## src/rtl/ln_rr_merge.sv

```systemverilog
// ln_rr_merge: round-robin merge of NCH 4-phase req/ack sources onto one outgoing link,
// with per-channel address-range checking, sticky error flags and a forwarded-word counter.
`ifndef ADDRESS_SIZE
`define ADDRESS_SIZE 8
`endif
`ifndef DATA_SIZE
`define DATA_SIZE 8
`endif

module ln_rr_merge #(
    parameter int          NCH      = 3,
    parameter int          ASZ      = `ADDRESS_SIZE,
    parameter int          DSZ      = `DATA_SIZE,
    parameter int unsigned MIN_ADDR = 0,
    parameter int unsigned MAX_ADDR = 1,
    parameter int          SYNC     = 2,
    parameter int          CNT_W    = 8
) (
    input  logic               i_clk,
    input  logic               i_rst_n,
    input  logic [NCH*ASZ-1:0] i_addr,
    input  logic [NCH*DSZ-1:0] i_dat,
    input  logic [NCH-1:0]     i_req,
    output logic [NCH-1:0]     o_ack,
    output logic [ASZ-1:0]     o_addr,
    output logic [DSZ-1:0]     o_dat,
    output logic               o_req,
    input  logic               i_ack,
    output logic [NCH-1:0]     o_err_vec,
    output logic               o_err,
    output logic [CNT_W-1:0]   o_cnt
);

    localparam int IW = (NCH > 1) ? $clog2(NCH) : 1;
    localparam logic [ASZ-1:0] LO_ADDR = ASZ'(MIN_ADDR);
    localparam logic [ASZ-1:0] HI_ADDR = ASZ'(MAX_ADDR);

    typedef enum logic [1:0] {
        ST_IDLE = 2'd0,
        ST_CAPT = 2'd1,
        ST_OREQ = 2'd2,
        ST_OREL = 2'd3
    } state_t;

    function automatic logic in_range(input logic [ASZ-1:0] a,
                                      input logic [ASZ-1:0] lo,
                                      input logic [ASZ-1:0] hi);
        return (a >= lo) && (a <= hi);
    endfunction

    // Bit IW flags a hit; the lowest rotating offset from last wins.
    function automatic logic [IW:0] rr_pick(input logic [NCH-1:0] req,
                                            input logic [IW-1:0]  last);
        logic [IW:0] pick;
        int          c;
        pick = {1'b0, last};
        for (int off = NCH; off >= 1; off--) begin
            c    = int'(last) + off;
            c    = (c >= NCH) ? (c - NCH) : c;
            pick = req[c] ? {1'b1, IW'(c)} : pick;
        end
        return pick;
    endfunction

    function automatic logic [NCH-1:0] onehot(input logic [IW-1:0] idx);
        logic [NCH-1:0] v;
        for (int k = 0; k < NCH; k++) begin
            v[k] = (IW'(k) == idx);
        end
        return v;
    endfunction

    state_t             state_r, state_s;
    logic [IW-1:0]      last_r, last_s;
    logic [NCH-1:0]     ack_r, ack_s;
    logic               req_r, req_s;
    logic [ASZ-1:0]     addr_r, addr_s;
    logic [DSZ-1:0]     dat_r, dat_s;
    logic [NCH-1:0]     err_r, err_s;
    logic [CNT_W-1:0]   cnt_r, cnt_s;

    logic [NCH-1:0]     sreq_s;
    logic               sack_s;
    logic [IW:0]        pick_s;
    logic [ASZ-1:0]     sel_addr_s;
    logic [DSZ-1:0]     sel_dat_s;
    logic               own_req_s;

    generate
        if (SYNC == 0) begin : g_nosync
            assign sreq_s = i_req;
            assign sack_s = i_ack;
        end else begin : g_sync
            logic [NCH-1:0] req_m_r, req_q_r;
            logic           ack_m_r, ack_q_r;

            // Two-flop synchronisers for the asynchronous peers' handshake levels.
            always_ff @(posedge i_clk or negedge i_rst_n) begin
                if (!i_rst_n) begin
                    req_m_r <= '0;
                    req_q_r <= '0;
                    ack_m_r <= 1'b0;
                    ack_q_r <= 1'b0;
                end else begin
                    req_m_r <= i_req;
                    req_q_r <= req_m_r;
                    ack_m_r <= i_ack;
                    ack_q_r <= ack_m_r;
                end
            end

            assign sreq_s = req_q_r;
            assign sack_s = ack_q_r;
        end
    endgenerate

    assign pick_s    = rr_pick(sreq_s, last_r);
    assign own_req_s = |(sreq_s & onehot(last_r));

    // Mux the word of the channel the arbiter would grant this cycle.
    always_comb begin
        sel_addr_s = '0;
        sel_dat_s  = '0;
        for (int k = 0; k < NCH; k++) begin
            sel_addr_s = (IW'(k) == pick_s[IW-1:0]) ? i_addr[k*ASZ +: ASZ] : sel_addr_s;
            sel_dat_s  = (IW'(k) == pick_s[IW-1:0]) ? i_dat[k*DSZ +: DSZ]  : sel_dat_s;
        end
    end

    // Next-state and next-output logic; last_r doubles as the current grant.
    always_comb begin
        state_s = state_r;
        last_s  = last_r;
        ack_s   = ack_r;
        req_s   = req_r;
        addr_s  = addr_r;
        dat_s   = dat_r;
        err_s   = err_r;
        cnt_s   = cnt_r;
        case (state_r)
            ST_IDLE: begin
                if (pick_s[IW]) begin
                    addr_s  = sel_addr_s;
                    dat_s   = sel_dat_s;
                    ack_s   = onehot(pick_s[IW-1:0]);
                    last_s  = pick_s[IW-1:0];
                    state_s = ST_CAPT;
                end else begin
                    state_s = ST_IDLE;
                end
            end
            ST_CAPT: begin
                if (!own_req_s) begin
                    ack_s = '0;
                    if (in_range(addr_r, LO_ADDR, HI_ADDR)) begin
                        req_s   = 1'b1;
                        state_s = ST_OREQ;
                    end else begin
                        err_s   = err_r | onehot(last_r);
                        state_s = ST_IDLE;
                    end
                end else begin
                    state_s = ST_CAPT;
                end
            end
            ST_OREQ: begin
                if (sack_s) begin
                    req_s   = 1'b0;
                    state_s = ST_OREL;
                end else begin
                    state_s = ST_OREQ;
                end
            end
            ST_OREL: begin
                if (!sack_s) begin
                    cnt_s   = cnt_r + CNT_W'(1'b1);
                    state_s = ST_IDLE;
                end else begin
                    state_s = ST_OREL;
                end
            end
            default: begin
                ack_s   = '0;
                req_s   = 1'b0;
                state_s = ST_IDLE;
            end
        endcase
    end

    // State and output registers; reset drops the in-flight word.
    always_ff @(posedge i_clk or negedge i_rst_n) begin
        if (!i_rst_n) begin
            state_r <= ST_IDLE;
            last_r  <= IW'(NCH - 1);
            ack_r   <= '0;
            req_r   <= 1'b0;
            addr_r  <= '0;
            dat_r   <= '0;
            err_r   <= '0;
            cnt_r   <= '0;
        end else begin
            state_r <= state_s;
            last_r  <= last_s;
            ack_r   <= ack_s;
            req_r   <= req_s;
            addr_r  <= addr_s;
            dat_r   <= dat_s;
            err_r   <= err_s;
            cnt_r   <= cnt_s;
        end
    end

    assign o_ack     = ack_r;
    assign o_req     = req_r;
    assign o_addr    = addr_r;
    assign o_dat     = dat_r;
    assign o_err_vec = err_r;
    assign o_err     = |err_r;
    assign o_cnt     = cnt_r;

endmodule

```

## config.mk

```make
export PLATFORM = asap7
export DESIGN_NAME = ln_rr_merge
export DESIGN_NICKNAME = d
export VERILOG_FILES = /design/src/rtl/ln_rr_merge.sv
export SDC_FILE = /design/constraint.sdc
export NUM_CORES = 1
export LEC_CHECK = 0
export BUFFER_PORTS_ARGS = -buffer_cell BUFx2_ASAP7_75t_R
export CAP_MARGIN = 20
export CORE_UTILIZATION = 45
export CORNER = TC
export DETAILED_ROUTE_END_ITERATION = 10
export GPL_TIMING_DRIVEN = 0
export PLACE_DENSITY = 0.81
export SLEW_MARGIN = 15
export SYNTH_ARGS = -nofsm -noshare
export SYNTH_HDL_FRONTEND = slang
export SYNTH_SLANG_ARGS = --single-unit
export TNS_END_PERCENT = 5
```

## constraint.sdc

```tcl
# times in ps, capacitances in fF
create_clock -name i_clk -period 840 [get_ports i_clk]
set_input_delay 0 -clock i_clk [delete_from_list [all_inputs] [get_ports i_clk]]
set_output_delay 0 -clock i_clk [all_outputs]
set_load 1 [all_outputs]
```

==> results.cfg, run 1 <==
[drt]
wl_per_cell_um = 1.60
drtIter0Drc = 58
viasPerCell = 5.79
drt_wl_total_um = 841
drcViolationCount = 0
ant_nets = 0
num_vias = 3033
drtPass1Iterations = 3

[setup_path]
slowest_stage = DFFASRHQNx1
worstPathArrival_ps = 379
startpoint_type = register
path_cells = BUFx6f > AO32x1 > BUFx6f > OAI21x1 > BUFx6f > OA222x2 > BUFx2 > AO21x1 > BUFx2
cp_data_required_time_ps = 880
crit_path_max_incr_delay_ps = 86
cp-end-kind = register
crit_path_frequent_cell = BUFx6f
cp_top_family = buffers and inverters
crit_type = reg2reg
crit_fanout = 10
crit_buf_inv = 5

[sta]
max-slew-margin-rel_pct = 42.5
fin_crit_ps = 339
slew_viol_final = 0
tightest_slew_ps = 184
fin_setup_tns_ps = 0
clock_skew_ps = 5.26
final_hold_viol_count = 0
finalSetupViolCount = 0
finalCritPeriodShare_pct = 40.3
fmax_ghz = 2.95
rsz0062_at_grt = no

[logic_synthesis]
synth_comb_area_leader = compound AO/OA/AOI/OAI gates
yosys_register_bits = 43
yosysUniqueCellTypes = 34
synth_compound_area_share_pct = 20.8
synth-seq-area-share_pct = 46.9
synth_fa_ha_area_share_pct = 0.378
syn_inst = 241
synth_xor_area_share_pct = 2.85
avgSynthCellArea_um2 = 0.144
synthesis.area_um2 = 34.8
yosys_warnings = 1
synth-simple-area-share_pct = 17.7

[cts]
cts_root_buf = BUFx2
ctsHtreeMaxLevel = 2
cts_tree = built
tritoncts_num_sinks = 43
cts_made_buffers = 5
clkTransAtPathRegs_ps = 41
cts.path.max_buffers = 2
clk_latency_ps = 56
cts_setup_buffers = 0

[placed_design]
port_buffers = 85
dp_hpwl_um = 572
gp_congestion = 0.535

[global_routing]
grt_pass1_vias = 3009
grt.total_usage_pct = 9.03
grt_max_degree = 43
grt_overflow = 0
grt_first_pass_wirelength_um = 1330

[pwr]
power_leakage_nw = 36.8
irDropWorstVdd_uv = 1430
p_per_area_nw_per_um2 = 6180

[floorplan]
core_um2 = 75.6
rows = 32
dieArea_um2 = 116
die_y_um = 10.8
die_w_um = 10.8
initial_core_util_pct = 46.0
io_pins = 86

[run_status]
status = complete, no violations

[finish]
fin_util_pct = 68.0
fin_nets = 513
area_growth_pct = 47.8
antennaDiodeCount = 0
layout-drive-gt1-share_pct = 55.9

[min_path]
worstHoldPathType = in2reg

[job]
max-cap-violations = 0
==> placed cells by master (no fill, tap or decap), types with 5 or more instances in the layout <==
master and count:
INVx1 47, NOR2x1 5, DFFASRHQNx1 43, AO21x1 19, NAND2x1 8, AND2x2 33
OR3x1 6, BUFx6f 6, OAI21x1 9, TIEHIx1 43, OA222x2 13, OA21x2 5
BUFx2 179
==> worst reg2reg max path, stage by stage, from the launching register on <==
cell and delay, ps:
DFFASRHQNx1 86, BUFx6f 34, AO32x1 35, BUFx6f 23, OAI21x1 27, BUFx6f 29, OA222x2 35, BUFx2 19
AO21x1 18, BUFx2 18
==> flip-flops by register name, summed over array words and instances, names as in the netlist <==
register and count:
g_sync.ack_m_r 1, g_sync.ack_q_r 1, g_sync.req_m_r 3, g_sync.req_q_r 3
last_r 2, o_ack 3, o_addr 8, o_cnt 8
o_dat 8, o_err_vec 3, o_req 1, state_r 2
==> per-layer routing <==
metal,vias up,wire (um),track usage (%)
M3,198,417,19.4
M5,0,79,4.63
M4,75,76,2.53
M6,0,0,0
M1,1186,-,-
M2,1574,268,17.5
M7,-,0,0
==> worst paths after layout <==
path / startpoint / endpoint / slack [ps] / depth (start not counted)
min: i_dat[8] / o_dat[0]$_DFFE_PN0P_ / 3 / 6
max reg2reg: last_r[1]$_DFFE_PN1P_ / o_dat[3]$_DFFE_PN0P_ / 501 / 9
max in group asynchronous: i_rst_n / o_cnt[1]$_DFFE_PN0P_ / 743 / 6
min reg2reg: g_sync.ack_m_r$_DFF_PN0_ / g_sync.ack_q_r$_DFF_PN0_ / 45 / 1
min in group asynchronous: i_rst_n / last_r[1]$_DFFE_PN1P_ / 11 / 6
max: last_r[1]$_DFFE_PN1P_ / o_dat[3]$_DFFE_PN0P_ / 501 / 9
==> repair_timing <==
action                                 4_1_cts  5_1_grt
gates resized for setup                      0        0
hold buffers                                81        3
endpoints found under the hold margin       62        3
==> power breakdown <==
part	leakage, nW	switching (mW)	internal (mW)	total, mW
clock network	0.597	0.0206	0.00768	0.0282
logic	28.9	0.0859	0.111	0.196
registers	7.30	0.0128	0.0802	0.0930
total	36.8	0.119	0.198	0.318
==> Yosys cell counts <==
cell,number,area (um2)
BUFx2,5,0.365
NOR2x1,5,0.437
OR4x2,2,0.233
AO21x1,19,1.66
OR2x2,1,0.0875
INVx4,1,0.0875
OR4x1,3,0.306
OR3x1,6,0.525
AO21x2,2,0.204
INVx1,47,2.06
OAI21x1,9,1.05
MAJx2,1,0.131
OA21x2,5,0.510
OR2x6,1,0.175
AO22x1,2,0.262
AOI221x1,1,0.204
DFFASRHQNx1,43,16.3
OA222x2,13,2.27
OA211x2,1,0.117
AND3x1,4,0.350
AOI21x1,1,0.117
AND4x1,3,0.306
XNOR2x2,4,0.642
AO32x1,2,0.233
BUFx3,2,0.175
NAND3x1,1,0.160
BUFx6f,6,0.875
AO221x1,1,0.146
TIEHIx1,1,0.0437
AND2x2,33,2.89
AOI22x1,3,0.437
NAND2x1,8,0.700
XNOR2x1,2,0.350
BUFx4f,3,0.350
==> logic make-up (layout without fill, tap and decap cells) <==
family	after synthesis	in the layout
xor+xnor	6	6
buf+inv	64	241
flops	43	43
compound gates	59	59
fa+ha+maj	1	1
other cells	1	43
simple gates	67	67
==> stage by stage <==
step / power (mW) / setup WS (ps) / area, um2 / hold WS [ps] / cells
4_1_cts: 0.315 / 508 / 51.2 / 0.126 / 521
3_5_place_dp: 0.261 / 546 / 44.7 / 5.53 / 432
2_1_floorplan: 0.223 / 564 / 36.6 / -26.7 / 283
5_1_grt: 0.329 / 494 / 51.4 / 0.278 / 524
3_3_place_gp: 0.258 / 548 / 44.7 / 5.50 / 432
6_report: 0.318 / 501 / 51.4 / 2.56 / 524
==> area by class of cell <==
class                           instances  area, um2
Fill cell                             391       24.2
Sequential cell                        43       16.3
Multi-Input combinational cell        133       14.5
Timing Repair Buffer                  169       12.3
Inverter                               48       2.14
Tie cell                               43       1.88
Tap cell                               64       1.87
Buffer                                 16       1.76
Clock buffer                            5      0.365
Clock inverter                          3      0.233
No activity file was read; power rests on OpenSTA's default activity.
==> inputs of run 2 (changes only) <==
--- a/config.mk
+++ b/config.mk
@@ -11,7 +11,7 @@
 export CORNER = TC
 export DETAILED_ROUTE_END_ITERATION = 10
 export GPL_TIMING_DRIVEN = 0
-export PLACE_DENSITY = 0.81
+export PLACE_DENSITY = 0.84
 export SLEW_MARGIN = 15
 export SYNTH_ARGS = -nofsm -noshare
 export SYNTH_HDL_FRONTEND = slang
==> constraint.sdc (replaced) <==
# times in ps, capacitances in fF
create_clock -name i_clk -period 290 [get_ports i_clk]
set_input_delay 0 -clock i_clk [delete_from_list [all_inputs] [get_ports i_clk]]
set_output_delay 0 -clock i_clk [all_outputs]
set_load 1 [all_outputs]
==> results.cfg, run 2 (same netlist as run 1, synthesis figures left out) <==
[finish]
final_cells = 533
multi_input_comb_area_um2 = 14.6
fillCellCount = 353
layout-drive-gt1-share_pct = 56.9
final_common_cell = BUFx2
fin_util_pct = 69.5
register_area_um2 = 16.3
design_area_um2 = 52.6
layout_common_cells = BUFx2 (182), INVx1 (47), DFFASRHQNx1 (43), TIEHIx1 (43), AND2x2 (32)
fin_nets = 522
area_growth_pct = 51.2
antennaDiodeCount = 0

[placed_design]
gp_congestion = 0.529
placed_cells = 432
dp_hpwl_um = 566
dpl_cell_area_um2 = 44.7
port_buffers = 85

[cts]
ctsHtreeMaxLevel = 2
cts.path.max_buffers = 2
clk_latency_ps = 57
tritoncts_num_sinks = 43
clkTransAtPathRegs_ps = 42
cts_made_buffers = 5
cts_tree = built
cts_root_buf = BUFx2

[sta]
holdWs_ps = 1.92
finalCritPeriodShare_pct = 99.9
final_hold_viol_count = 0
finalSetupViolCount = 0
tightest_slew_ps = 189
rsz0062_at_grt = yes
fmax_ghz = 3.45
max-slew-margin-rel_pct = 40.8
fin_crit_ps = 290
fin_setup_tns_ps = 0
slew_viol_final = 0
clock_skew_ps = 6.24

[pwr]
irDropWorstVdd_uv = 4800
power_leakage_nw = 38.4
p_per_area_nw_per_um2 = 17100

[setup_path]
worstPathArrival_ps = 330
crit_type = reg2reg
startpoint_type = register
cp-end-kind = register
cp_data_required_time_ps = 331
crit_fanout = 8

[drt]
drtPass1Iterations = 4
wl_m3_um = 436
num_vias = 3180
ant_nets = 0
wl_m4_um = 92
drtIter0Drc = 79
m2Wirelength_um = 263
drt_wl_total_um = 873
viasPerCell = 5.97
wl_per_cell_um = 1.64
drcViolationCount = 0

[floorplan]
io_pins = 86
die_y_um = 10.8
core_um2 = 75.6
dieArea_um2 = 116
initial_core_util_pct = 46.0
rows = 32
die_w_um = 10.8

[global_routing]
grt.total_usage_pct = 8.97
grt_max_degree = 43
grt_overflow = 0
grt_pass1_vias = 3057
grt_first_pass_wirelength_um = 1320

[min_path]
worstHoldPathType = in2reg

[job]
max-cap-violations = 0

[run_status]
status = complete, no violations
-- run 2: where the power goes --
group / switching, mW / internal, mW
clock: 0.0596 / 0.0357
combinational: 0.243 / 0.293
sequential: 0.0348 / 0.232
total: 0.337 / 0.561
-- run 2: final timing paths --
check | cells past startpoint | from | end | slack (ps)
max | 8 | last_r[0]$_DFFE_PN0P_ | o_dat[3]$_DFFE_PN0P_ | 0.4
min | 4 | i_addr[14] | o_addr[6]$_DFFE_PN0P_ | 2
max reg2reg | 8 | last_r[0]$_DFFE_PN0P_ | o_dat[3]$_DFFE_PN0P_ | 0.4
min reg2reg | 1 | g_sync.ack_m_r$_DFF_PN0_ | g_sync.ack_q_r$_DFF_PN0_ | 42
max in group asynchronous | 6 | i_rst_n | g_sync.ack_q_r$_DFF_PN0_ | 194
min in group asynchronous | 6 | i_rst_n | last_r[1]$_DFFE_PN1P_ | 9
-- run 2: repair_timing --
action / 4_1_cts / 5_1_grt
setup buffers: 2 / 3
hold endpoints to repair: 62 / 3
pin swaps: 1 / 7
cloned: 0 / 1
resized for setup: 0 / 7
setup endpoints to repair: 13 / 14
hold buffers: 85 / 3
-- run 2: final cells by class --
type                    count  share of cell area (%)
flip-flops and latches     43                    31.0
multi-input cells         133                    27.8
clock buffers               6                    1.08
repair buffers            179                    25.0
inverters                  48                    4.08
clock inverters             2                   0.333
tie cells                  43                    3.58
well taps                  64                    3.55
plain buffers              15                    3.50
-- run 2: worst max-delay path, cell delays in order (launching register included) --
cell	delay (ps)
DFFASRHQNx1	65
BUFx4f	28
INVx4	12
AO32x1	32
BUFx6f	20
OAI21x1	28
BUFx3	32
OA222x2	34
AO21x1	19
-- run 2: metrics by stage --
step,worst slack (ps),total power [mW]
2_1_floorplan,13.9,0.645
3_3_place_gp,-2.16,0.746
3_5_place_dp,-7.98,0.754
4_1_cts,1.36,0.879
5_1_grt,-6.52,0.929
6_report,0.355,0.899
-- run 2: layer usage --
| metal | vias up | track usage [%] | part of all wire (%) |
|---|---|---|---|
| M5 | 0 | 4.37 | 9.3 |
| M1 | 1205 | - | - |
| M6 | 0 | 0 | 0 |
| M2 | 1636 | 17.5 | 30 |
| M4 | 88 | 2.67 | 11 |
| M7 | - | 0 | 0 |
| M3 | 251 | 19.2 | 50 |
==> inputs of run 3 (changes only) <==
--- a/config.mk
+++ b/config.mk
@@ -12,6 +12,8 @@
 export DETAILED_ROUTE_END_ITERATION = 10
 export GPL_TIMING_DRIVEN = 0
 export PLACE_DENSITY = 0.84
+export RECOVER_POWER = 100
+export SKIP_CTS_REPAIR_TIMING = 1
 export SLEW_MARGIN = 15
 export SYNTH_ARGS = -nofsm -noshare
 export SYNTH_HDL_FRONTEND = slang
==> results.cfg, run 3 (same netlist as run 1, synthesis figures left out) <==
[cts]
clk_latency_ps = 55
clkTransAtPathRegs_ps = 40
cts_root_buf = BUFx2
tritoncts_num_sinks = 43
cts.path.max_buffers = 2
cts_tree = built
cts_made_buffers = 5
ctsHtreeMaxLevel = 2

[drt]
ant_nets = 0
drt_wl_total_um = 878
num_vias = 3128
viasPerCell = 5.84
drcViolationCount = 0
drtIter0Drc = 60
drtPass1Iterations = 5
wl_per_cell_um = 1.64

[pwr]
irDropWorstVdd_uv = 4710
finalPower_uw = 890
p_per_area_nw_per_um2 = 16900
power_leakage_nw = 38.2

[finish]
final_cells = 536
area_growth_pct = 51.3
antennaDiodeCount = 0
layout_common_cells = BUFx2 (183), INVx1 (47), DFFASRHQNx1 (43), TIEHIx1 (43), AND2x2 (33)
fin_util_pct = 69.6
design_area_um2 = 52.6
fin_nets = 525
final_common_cell = BUFx2
fillCellCount = 368
layout-drive-gt1-share_pct = 57.2

[setup_path]
cp-end-kind = register
timing.rr.start = last_r[1]$_DFFE_PN1P_
rr_worst_depth = 8
rr_endpoint = o_addr[0]$_DFFE_PN0P_
crit_type = reg2reg
cp_data_required_time_ps = 328
reg2reg_slack_ps = -10
worstPathArrival_ps = 338
crit_fanout = 5
startpoint_type = register

[sta]
finalCritPeriodShare_pct = 104
fmax_ghz = 3.33
rsz0062_at_grt = yes
finalSetupViolCount = 12
fin_crit_ps = 300
final_hold_viol_count = 0
clock_skew_ps = 5.42
fin_setup_tns_ps = -91.0
holdWs_ps = 2.72
max-slew-margin-rel_pct = 48.2
slew_viol_final = 0
tightest_slew_ps = 166
fin_ws_ps = -10.4

[global_routing]
grt_overflow = 0
grt_first_pass_wirelength_um = 1120
grt_max_degree = 44
grt_pass1_vias = 2608
grt.total_usage_pct = 7.55

[min_path]
hold_depth = 6
min_to = o_dat[5]$_DFFE_PN0P_
hp-start = i_dat[13]
worstHoldPathType = in2reg

[floorplan]
die_w_um = 10.8
dieArea_um2 = 116
core_um2 = 75.6
die_y_um = 10.8
rows = 32
io_pins = 86
initial_core_util_pct = 46.0

[placed_design]
dpl_cell_area_um2 = 44.7
gp_congestion = 0.529
placed_cells = 432
dp_hpwl_um = 566
preCtsSetupSlack_ps = -7.98
port_buffers = 85

[run_status]
status = finished, violations left
failed_checks = negative setup slack

[job]
max-cap-violations = 0
[run 3: metal layers]
layer  routed length (um)  vias up  part of all wire, %  global-route usage, %
M5                     79        2                  9.0                   3.33
M7                      4        -                 0.46                      0
M1                      -     1211                    -                      -
M6                      0        2                    0                      0
M3                    445      216                   51                   15.4
M2                    274     1628                   31                   16.0
M4                     74       69                  8.4                   2.28
[run 3: report_power, final]
group	leakage [nW]	internal (mW)	switching, mW
Clock	0.853	0.0357	0.0585
Combinational	30.1	0.287	0.239
Sequential	7.30	0.232	0.0376
Total	38.2	0.555	0.335
[run 3: final cells by class]
| type | count | area, um2 | area share, % |
|---|---|---|---|
| Sequential cell | 43 | 16.3 | 31.0 |
| Multi-Input combinational cell | 133 | 14.6 | 27.7 |
| Timing Repair Buffer | 181 | 13.3 | 25.3 |
| Inverter | 48 | 2.14 | 4.08 |
| Tie cell | 43 | 1.88 | 3.58 |
| Tap cell | 64 | 1.87 | 3.55 |
| Buffer | 16 | 1.79 | 3.41 |
| Clock buffer | 6 | 0.569 | 1.08 |
| Clock inverter | 2 | 0.175 | 0.333 |
[run 3: critical path, stage by stage, from the launching register on]
cell and delay (ps):
DFFASRHQNx1 86, BUFx3 30, NOR2x2 11, AO221x1 34
BUFx6f 21, OAI21x1 16, BUFx6f 28, OA222x2 33
AO21x1 21
[run 3: worst max path at each step]
stage                          startpoint                     to
global route        last_r[1]$_DFFE_PN1P_   o_dat[2]$_DFFE_PN0P_
floorplan           last_r[1]$_DFFE_PN1P_  o_addr[5]$_DFFE_PN0P_
CTS                 last_r[1]$_DFFE_PN1P_  o_addr[0]$_DFFE_PN0P_
global placement    last_r[1]$_DFFE_PN1P_   o_dat[0]$_DFFE_PN0P_
detailed placement  last_r[1]$_DFFE_PN1P_   o_dat[0]$_DFFE_PN0P_
finish              last_r[1]$_DFFE_PN1P_  o_addr[0]$_DFFE_PN0P_
